[config.mk]
export PLATFORM = ihp-sg13g2
export DESIGN_NAME = writeback_unit_flat
export DESIGN_NICKNAME = d
export VERILOG_FILES = /design/src/rtl/writeback_unit_pkg.sv /design/src/rtl/writeback_unit_if.sv /design/src/rtl/writeback_unit_gencc.sv /design/src/rtl/writeback_unit.sv /design/src/flat_wrapper.sv
export SDC_FILE = /design/constraint.sdc
export NUM_CORES = 1
export LEC_CHECK = 0
export ABC_AREA = 1
export BUFFER_PORTS_ARGS = -buffer_cell sg13g2_buf_2
export CORE_ASPECT_RATIO = 1.1
export CORE_MARGIN = 35
export CORE_UTILIZATION = 40
export CTS_BUF_LIST = sg13g2_buf_4
export CTS_CLUSTER_DIAMETER = 40
export CTS_CLUSTER_SIZE = 6
export DETAILED_ROUTE_END_ITERATION = 8
export MAX_ROUTING_LAYER = Metal4
export PLACE_DENSITY = 0.65
export SETUP_SLACK_MARGIN = 0.1
export SYNTH_ARGS = -nofsm -noshare
export SYNTH_HDL_FRONTEND = slang
export SYNTH_HIERARCHICAL = 1
export SYNTH_SLANG_ARGS = --single-unit
[constraint.sdc]
create_clock -name clock -period 1.6 [get_ports clock]
set_input_delay 0.08 -clock clock [delete_from_list [all_inputs] [get_ports clock]]
set_output_delay 0.08 -clock clock [all_outputs]
set_load 0.1 [all_outputs]
[src/rtl/writeback_unit_pkg.sv]
// Shared types for the LC-3b write-back stage: NZP code type, its reset value and the source-select enum.
package lc3b_types;

  typedef logic [2:0] lc3b_nzp;

  localparam lc3b_nzp NZP_RESET = 3'b010;

  typedef enum logic [1:0] {
    WB_MEM_ADDR = 2'd0,
    WB_MEM_DATA = 2'd1,
    WB_NEW_PC   = 2'd2,
    WB_ALU      = 2'd3
  } wb_src_e;

  // A single source still needs a one-bit select so the port never collapses to zero width.
  function automatic int sel_width(input int n);
    if (n > 32'sd1) begin
      return $clog2(n);
    end else begin
      return 32'sd1;
    end
  endfunction

endpackage

[src/rtl/writeback_unit_if.sv]
// Upstream instruction handshake and register-file write port of the write-back stage.
interface writeback_unit_if #(
  parameter int WIDTH      = 16,
  parameter int NUM_SRC    = 4,
  parameter int REG_ADDR_W = 3
);
  import lc3b_types::*;

  localparam int SEL_W = sel_width(NUM_SRC);

  logic                     in_valid;
  logic                     in_ready;
  logic [NUM_SRC*WIDTH-1:0] in_src;
  logic [SEL_W-1:0]         in_sel;
  logic [REG_ADDR_W-1:0]    in_dest;
  logic                     in_ld_reg;
  logic                     in_ld_cc;
  logic                     rf_we;
  logic [REG_ADDR_W-1:0]    rf_dest;
  logic [WIDTH-1:0]         rf_data;

  modport master (
    output in_valid, in_src, in_sel, in_dest, in_ld_reg, in_ld_cc,
    input  in_ready, rf_we, rf_dest, rf_data
  );

  modport slave (
    input  in_valid, in_src, in_sel, in_dest, in_ld_reg, in_ld_cc,
    output in_ready, rf_we, rf_dest, rf_data
  );

endinterface

[src/rtl/writeback_unit_gencc.sv]
// wb_gencc: combinational NZP generation from a write-back result (exactly one bit set).
module wb_gencc
  import lc3b_types::*;
#(
  parameter int WIDTH = 16
) (
  input  logic [WIDTH-1:0] value,
  output lc3b_nzp          nzp
);

  logic n_s;
  logic z_s;

  // Sign bit, zero test, and positive as the remaining case.
  always_comb begin
    n_s = value[WIDTH-1];
    z_s = (value == {WIDTH{1'b0}});
    nzp = {n_s, z_s, (!n_s) && (!z_s)};
  end

endmodule

[src/rtl/writeback_unit.sv]
// writeback_unit: final pipeline stage with registered instruction, result mux, NZP register and retire counter.
// Defining WB_FORWARD_EN adds a registered forwarding copy of the last completed register write.
module writeback_unit
  import lc3b_types::*;
#(
  parameter int WIDTH      = 16,
  parameter int NUM_SRC    = 4,
  parameter int REG_ADDR_W = 3,
  parameter int CNT_W      = 32
) (
  input  logic                  clock,
  input  logic                  reset,
  writeback_unit_if.slave       wb,
  input  logic                  hold,
  input  logic                  flush,
  output lc3b_nzp               cc_out,
  output logic [CNT_W-1:0]      retire_count
`ifdef WB_FORWARD_EN
  ,
  output logic                  fwd_valid,
  output logic [REG_ADDR_W-1:0] fwd_dest,
  output logic [WIDTH-1:0]      fwd_data
`endif
);

  localparam int SEL_W = sel_width(NUM_SRC);

  logic                     valid_r;
  logic [NUM_SRC*WIDTH-1:0] src_r;
  logic [SEL_W-1:0]         sel_r;
  logic [REG_ADDR_W-1:0]    dest_r;
  logic                     ld_reg_r;
  logic                     ld_cc_r;
  lc3b_nzp                  cc_r;
  logic [CNT_W-1:0]         count_r;

  logic                     ready_s;
  logic                     capture_s;
  logic                     fire_s;
  logic                     rf_we_s;
  logic [WIDTH-1:0]         result_s;
  lc3b_nzp                  gencc_s;

  // Handshake decode and result selection from the registered copy; out-of-range selects read as zero.
  always_comb begin
    ready_s   = (!valid_r) || (!hold);
    capture_s = wb.in_valid && ready_s && (!flush);
    fire_s    = valid_r && (!hold) && (!flush);
    rf_we_s   = fire_s && ld_reg_r;
    result_s  = {WIDTH{1'b0}};
    if (int'(sel_r) < NUM_SRC) begin
      result_s = src_r[int'(sel_r)*WIDTH +: WIDTH];
    end else begin
      result_s = {WIDTH{1'b0}};
    end
  end

  wb_gencc #(.WIDTH(WIDTH)) u_gencc (
    .value (result_s),
    .nzp   (gencc_s)
  );

  assign wb.in_ready  = ready_s;
  assign wb.rf_we     = rf_we_s;
  assign wb.rf_dest   = dest_r;
  assign wb.rf_data   = result_s;
  assign cc_out       = cc_r;
  assign retire_count = count_r;

  // Stage register: capture may coincide with fire, giving one instruction per cycle.
  always_ff @(posedge clock) begin
    if (reset) begin
      valid_r  <= 1'b0;
      src_r    <= {(NUM_SRC*WIDTH){1'b0}};
      sel_r    <= {SEL_W{1'b0}};
      dest_r   <= {REG_ADDR_W{1'b0}};
      ld_reg_r <= 1'b0;
      ld_cc_r  <= 1'b0;
    end else if (flush) begin
      valid_r  <= 1'b0;
    end else if (capture_s) begin
      valid_r  <= 1'b1;
      src_r    <= wb.in_src;
      sel_r    <= wb.in_sel;
      dest_r   <= wb.in_dest;
      ld_reg_r <= wb.in_ld_reg;
      ld_cc_r  <= wb.in_ld_cc;
    end else if (fire_s) begin
      valid_r  <= 1'b0;
    end else begin
      valid_r  <= valid_r;
    end
  end

  // Architectural NZP and retire counter advance only when an instruction actually retires.
  always_ff @(posedge clock) begin
    if (reset) begin
      cc_r    <= NZP_RESET;
      count_r <= {CNT_W{1'b0}};
    end else if (fire_s) begin
      cc_r    <= ld_cc_r ? gencc_s : cc_r;
      count_r <= count_r + CNT_W'(1'b1);
    end else begin
      cc_r    <= cc_r;
      count_r <= count_r;
    end
  end

`ifdef WB_FORWARD_EN
  // Forwarding copy of the most recent completed write for the decode stage.
  always_ff @(posedge clock) begin
    if (reset || flush) begin
      fwd_valid <= 1'b0;
      fwd_dest  <= {REG_ADDR_W{1'b0}};
      fwd_data  <= {WIDTH{1'b0}};
    end else if (rf_we_s) begin
      fwd_valid <= 1'b1;
      fwd_dest  <= dest_r;
      fwd_data  <= result_s;
    end else begin
      fwd_valid <= fwd_valid;
      fwd_dest  <= fwd_dest;
      fwd_data  <= fwd_data;
    end
  end
`endif

endmodule

[src/flat_wrapper.sv]
// flat-port wrapper written by rule: the top's interface ports become plain ports
module writeback_unit_flat import lc3b_types::*;
#(
  parameter int WIDTH      = 16,
  parameter int NUM_SRC    = 4,
  parameter int REG_ADDR_W = 3,
  parameter int CNT_W      = 32
)
  (clock, reset, hold, flush, cc_out, retire_count, wb_in_valid, wb_in_src, wb_in_sel, wb_in_dest, wb_in_ld_reg, wb_in_ld_cc, wb_in_ready, wb_rf_we, wb_rf_dest, wb_rf_data);
  writeback_unit_if #(.WIDTH(WIDTH), .NUM_SRC(NUM_SRC), .REG_ADDR_W(REG_ADDR_W)) wb_i ();
  input  logic clock;
  input  logic reset;
  input  logic hold;
  input  logic flush;
  output lc3b_nzp cc_out;
  output logic [CNT_W-1:0] retire_count;
  input wire logic [$bits(wb_i.in_valid)-1:0] wb_in_valid;
  input wire logic [$bits(wb_i.in_src)-1:0] wb_in_src;
  input wire logic [$bits(wb_i.in_sel)-1:0] wb_in_sel;
  input wire logic [$bits(wb_i.in_dest)-1:0] wb_in_dest;
  input wire logic [$bits(wb_i.in_ld_reg)-1:0] wb_in_ld_reg;
  input wire logic [$bits(wb_i.in_ld_cc)-1:0] wb_in_ld_cc;
  output wire logic [$bits(wb_i.in_ready)-1:0] wb_in_ready;
  output wire logic [$bits(wb_i.rf_we)-1:0] wb_rf_we;
  output wire logic [$bits(wb_i.rf_dest)-1:0] wb_rf_dest;
  output wire logic [$bits(wb_i.rf_data)-1:0] wb_rf_data;
  assign wb_i.in_valid = wb_in_valid;
  assign wb_i.in_src = wb_in_src;
  assign wb_i.in_sel = wb_in_sel;
  assign wb_i.in_dest = wb_in_dest;
  assign wb_i.in_ld_reg = wb_in_ld_reg;
  assign wb_i.in_ld_cc = wb_in_ld_cc;
  assign wb_in_ready = wb_i.in_ready;
  assign wb_rf_we = wb_i.rf_we;
  assign wb_rf_dest = wb_i.rf_dest;
  assign wb_rf_data = wb_i.rf_data;
  writeback_unit #(.WIDTH(WIDTH), .NUM_SRC(NUM_SRC), .REG_ADDR_W(REG_ADDR_W), .CNT_W(CNT_W)) u_core (.clock(clock), .reset(reset), .wb(wb_i), .hold(hold), .flush(flush), .cc_out(cc_out), .retire_count(retire_count));
endmodule
==> flow_metrics.tcl, run 1 <==
set metrics [dict create \
    status "complete, but fails checks" \
    violations "fanout limit" \
    crit-reg2reg-capture "u_core/retire_count[29]" \
    hpwl_um 20900 \
    max_cap_violations 0 \
    synth.ff_latch_count 107 \
    cts-root-buf "buf_4" \
    yosys.cell_count.top_type "a21oi_1" \
    avgRoutedWirePerCell_um 26.1 \
    critical_path_class "reg -> out" \
    final_cells 964 \
    clkTransAtPathRegs_ps 50 \
    worstPathMaxFanout 5 \
    fmax_mhz 716 \
    place_ws_ps 211 \
    drt-metal2-wl_um 13900 \
    synth_top_area_share_pct 55.6 \
    finish.net_count 1037 \
    fin_skew_ps 8.82 \
    ir_drop_v 0.00502 \
    worst_hold_startpoint "wb_in_src[12]" \
    tap_cells 0 \
    synthToLayoutAreaGrowth_pct 37.5 \
    cp_common_cell "buf_1" \
    grt_pass1_wl_um 37100 \
    cp_slowest_cell "dfrbpq_2" \
    wirelength_um 25200 \
    first_global_vias 5197 \
    synth_commonest_cells "114 x a21oi_1, 107 x dfrbpq_1, 102 x inv_1" \
    crit_arrival_ps 1320 \
    highest_layer "Metal4" \
    metal4_length_um 697 \
    synth_cell_types 22 \
    die_h_um 231 \
    p_leak_nw 675 \
    crit_required_ps 1520 \
    final.period_utilization_pct 87.3 \
    clock-sinks 107 \
    hold_viol 0 \
    drt-initial-drc-count 295 \
    rsz0062_at_grt "false" \
    start_util_pct 41.7 \
    utilization_pct 57.3 \
    rrSetupSlack_ps 250 \
    grt_overflow 0 \
    end_kind "primary output" \
    timing.hold.ws_ps 17.1 \
    die_x_um 216 \
    rr_startpoint "u_core/retire_count[18]" \
    synth_area_um2 9430 \
    die_area_um2 50000 \
    startpoint_type "flip-flop" \
    cts_tree "done" \
    antenna_found_initial 0 \
    rows 41 \
    min_path_cells 3 \
    syn_area_per_cell_um2 15.1 \
    gp_congestion 0.680 \
    antenna_cells 0 \
    portBuffers 131 \
    ios 132 \
    clk_path_buf_depth 2 \
    min_path_type "in -> reg" \
    finalPower_mw 5.57 \
    fin_crit_ps 1400 \
    worst_pin_slew_ps 240 \
    critPathMaxStageDelay_ps 240 \
    avgViaCountPerCell 5.34 \
    worstPathCellList "buf_1 > buf_1 > a21oi_1 > a22oi_1 > buf_2 > buf_16" \
    ys_warn_count 5 \
    ant_nets 0 \
    yosysSeqAreaShare_pct 55.6 \
    r2r_cells 8 \
    synth_ff_type "dfrbpq_1" \
    cts_buffers 17 \
    insertion_delay_ps 300 \
    fin_ws_ps 204 \
    dr_wl_metal3_um 10600 \
    ys_top_cells_by_area "dfrbpq_1 56%, a21oi_1 11%, o21ai_1 7.3%" \
    post-route-drc-count 0 \
    grt_max_degree 17 \
    drv_fanout 1 \
    finalSetupViolCount 0 \
    relSlewSlack_pct 90.4 \
    finalMaxSlewViolations 0 \
    min_to "u_core/src_r[12]" \
    syn_inst 626 \
    p_per_area_nw_per_um2 430 \
    dr.pass1.iters 4 \
    yosys.area.top_type "dfrbpq_1" \
    cts_htree_levels 4 \
    core_area_um2 22600 \
    vias 5152 \
    dp.cells 881 \
    drive_above_1_share_pct 18.9 \
    track_usage_pct 9.05 \
]
## layer usage
layer	track usage (%)	up-vias
Metal1	-	2693
Metal2	16.9	2342
Metal3	9.99	117
Metal4	0	0
Metal5	-	-
## through the flow
| stage | setup TNS, ps | cell area [um^2] |
|---|---|---|
| final | 0 | 13000 |
| after CTS | 0 | 12800 |
| after floorplan | -104 | 10400 |
| after global routing | 0 | 13000 |
| after detailed placement | 0 | 11700 |
| after global placement | 0 | 11700 |
## logic make-up after synthesis
group	count (synthesis)	synth area share, %
DFF	107	55.6
and+or+nand+nor	168	15.0
buffers and inverters	143	9.05
AOI/OAI and AO/OA	207	20.3
other	1	0.0770
## worst max-delay path: cells and delay by family, from the launching register on
kind	cells	cell delay, ps
AOI/OAI and AO/OA	2	230
buffers and inverters	4	540
DFF	1	240
## what timing repair did
item	CTS	global route
resized for setup	4	4
setup buffers	0	2
pin swaps	0	1
endpoints found under the setup margin	4	16
hold buffers	54	5
hold endpoints to repair	55	5
## sequential cells by signal (all words and copies together) (netlist names)
| name | flops |
|---|---|
| u_core/retire_count | 32 |
| u_core/sel_r | 2 |
| u_core/cc_out | 3 |
| u_core/ld_cc_r | 1 |
| u_core/ld_reg_r | 1 |
| u_core/src_r | 64 |
| u_core/wb.rf_dest | 3 |
| u_core/valid_r | 1 |
## area by class of cell
class                   count  area (um^2)
flip-flops and latches    107         5240
tie cells                 107          777
clock inverters             5         27.2
fillers                  1263         9660
repair buffers            249         2750
inverters                 104          588
clock buffers              17          247
multi-input cells         375         3320
## layout by cell type (no fill, tap or decap), types with 2 or more instances in the layout
cell type	netlist	final
nand4_1	2	2
nand2_1	63	63
buf_8	0	6
nor3_2	4	4
a22oi_1	16	16
dlygate4sd3_1	0	59
inv_2	2	2
nand2_2	6	6
nand3_1	8	8
buf_4	0	23
tiehi	1	107
o21ai_1	76	76
inv_1	102	105
a21oi_1	114	114
buf_2	0	127
nor2_2	8	8
nor2b_1	9	9
dfrbpq_1	107	106
nor3_1	26	26
nor2b_2	2	2
buf_1	39	50
nor2_1	37	37
## how the worst max path moves through the flow
stage               slack, ps                       to              startpoint  cells after the start
floorplan                 -80         u_core/cc_out[1]         u_core/sel_r[0]                     12
global placement          290         u_core/cc_out[1]         u_core/sel_r[0]                     10
detailed placement        210  u_core/retire_count[21]  u_core/retire_count[4]                      8
CTS                       100            wb_rf_data[7]         u_core/sel_r[0]                      5
global route              100           wb_rf_data[15]         u_core/sel_r[0]                      6
finish                    200           wb_rf_data[15]         u_core/sel_r[0]                      6
## report_power, final
group	switching [mW]	total [mW]	internal, mW
sequential	0.0552	3.79	3.74
combinational	0.500	0.798	0.298
clock	0.577	0.976	0.399
total	1.13	5.57	4.44
No activity file was read; power rests on OpenSTA's default activity.
==> run 2, diff against run 1 <==
ABC_AREA = not set   (was 1)
==> run 2 against run 1 <==
Against the previous run:
- clock-buffer cell count unchanged
- sequential cell count unchanged
- die area shrank 0.37%
- the run still ends with fanout limit unresolved
- largest power group unchanged
- worst hold slack improved by 200 ps
- via count fell by 8.2%
- non-clock buffer count up 14
- wire length shrank 1.8%
- global-route usage rose by 0.074 points
- sequential share of layout area fell by 1.0 points
- worst setup slack worse by 13 ps
- combinational power shrank 23%
==> flow_metrics.tcl, run 2 <==
set metrics [dict create \
    status "complete, but fails checks" \
    violations "fanout limit" \
    start_util_pct 41.5 \
    drt-initial-drc-count 192 \
    ios 132 \
    critPathMaxStageDelay_ps 330 \
    fmax_mhz 710 \
    ant_nets 0 \
    antenna_cells 0 \
    hold_viol 0 \
    yosys.cell_count.top_type "nand2_1" \
    rows 41 \
    critical_path_class "reg -> reg" \
    crit_required_ps 1790 \
    fin_area_um2 13400 \
    grt_overflow 0 \
    dr_wl_metal3_um 10600 \
    finish.net_count 947 \
    p_per_area_nw_per_um2 402 \
    post-route-drc-count 0 \
    ys_top_cells_by_area "dfrbpq_1 56%, nand2_1 12%, a21oi_1 7.3%" \
    synthToLayoutAreaGrowth_pct 42.6 \
    finalMaxSlewViolations 0 \
    ys_warn_count 5 \
    cts_htree_levels 4 \
    die_h_um 231 \
    cts-root-buf "buf_4" \
    fin_crit_ps 1410 \
    syn_area_per_cell_um2 17.9 \
    first_global_vias 5032 \
    die_x_um 216 \
    metal4_length_um 567 \
    relSlewSlack_pct 88.6 \
    synth_ff_type "dfrbpq_1" \
    tap_cells 0 \
    portBuffers 131 \
    finalSetupViolCount 0 \
    vias 4730 \
    gp_congestion 0.685 \
    drive_above_1_share_pct 21.2 \
    synth_commonest_cells "155 x nand2_1, 107 x dfrbpq_1, 75 x a21oi_1" \
    clock-sinks 107 \
    worstPathMaxFanout 5 \
    synth_area_um2 9380 \
    hpwl_um 20000 \
    clkTransAtPathRegs_ps 50 \
    syn_inst 523 \
    antenna_found_initial 0 \
    regMostFlops "u_core/src_r" \
    p_leak_nw 670 \
    placed_area_um2 11800 \
    cts_buffers 17 \
    synth.ff_latch_count 107 \
    yosysSeqAreaShare_pct 55.9 \
    end_kind "flip-flop" \
    drt-metal2-wl_um 13500 \
    largest_register_ffs 64 \
    final_common_cell "nand2_1" \
    wirelength_um 24700 \
    final_cell_mix "154 x nand2_1, 133 x buf_2, 107 x tiehi, 91 x dfrbpq_1, 75 x a21oi_1" \
    avgViaCountPerCell 5.35 \
    fin_skew_ps 8.33 \
    track_usage_pct 9.12 \
    dr.pass1.iters 4 \
    max_cap_violations 0 \
    grt_max_degree 17 \
    min_path_type "in -> reg" \
    startpoint_type "flip-flop" \
    synth_top_area_share_pct 55.9 \
    yosys.area.top_type "dfrbpq_1" \
    cts_tree "done" \
    tns_ps 0 \
    clk_path_buf_depth 2 \
    insertion_delay_ps 310 \
    worst_pin_slew_ps 285 \
    fillers 1167 \
    avgRoutedWirePerCell_um 28.0 \
    synth_cell_types 27 \
    ir_drop_v 0.00540 \
    core_area_um2 22600 \
    grt_pass1_wl_um 37100 \
    highest_layer "Metal4" \
    final.period_utilization_pct 88.1 \
    crit_arrival_ps 1600 \
    drv_fanout 1 \
    rsz0062_at_grt "false" \
    die_area_um2 49800 \
    worstPathCellList "buf_2 > mux4_1 > nor4_2 > and4_1 > mux2_1 > or2_1" \
    cp_slowest_cell "mux4_1" \
]
## run 2: metal layers
| layer | global-route usage (%) | vias to the layer above |
|---|---|---|
| Metal1 | - | 2471 |
| Metal2 | 16.8 | 2190 |
| Metal3 | 10.3 | 69 |
| Metal4 | 0 | 0 |
| Metal5 | - | - |
## run 2: cell type report
type	instances	area [um^2]	area share (%)
Clock buffer	17	247	1.85
Sequential cell	107	5270	39.4
Timing Repair Buffer	263	3180	23.8
Multi-Input combinational cell	372	3800	28.4
Clock inverter	15	81.6	0.611
Tie cell	107	777	5.81
Inverter	3	16.3	0.122
## run 2: repair_timing
action	CTS	global route
setup buffers	0	2
hold buffers	74	0
hold endpoints to repair	73	0
endpoints found under the setup margin	0	10
resized for setup	0	3
## run 2: report_power, final
part | switching [mW] | internal [mW]
clock | 0.611 | 0.418
sequential | 0.0354 | 3.69
combinational | 0.311 | 0.302
total | 0.958 | 4.41
## run 2: per-stage QoR
step                setup WS, ps  utilization (%)  cells  power [mW]  hold WS [ps]
CTS                          121             59.0    882        5.40           182
floorplan                   49.3                -    629        4.07           139
detailed placement           143             52.2    776        4.28           229
global placement             178             52.2    776        4.28           223
global route                 107             59.1    884        5.55           215
finish                       191             59.1    884        5.37           217
## run 2: logic make-up after synthesis
logic type                Yosys count  share of synthesized area (%)
other                               1                         0.0774
and+or+nand+nor                   246                           21.4
DFF                               107                           55.9
xor gates and xnor gates           28                           4.34
buffers and inverters              43                           3.58
muxes                              17                           6.70
AOI/OAI and AO/OA                  81                           7.95
## run 2: worst paths after layout
path                    from                endpoint  slack, ps  cells after the start
min reg2reg  u_core/ld_reg_r         u_core/ld_reg_r        300                      2
max          u_core/sel_r[0]        u_core/cc_out[1]        190                      6
max reg2reg  u_core/sel_r[0]        u_core/cc_out[1]        190                      6
min                     hold  u_core/retire_count[1]        220                      5
## run 2: worst max-delay path: cells and delay by family, from the launching register on
family        cells  cell delay, ps
flops             1             250
buf+inv           1             160
mux               2             440
simple gates      3             440
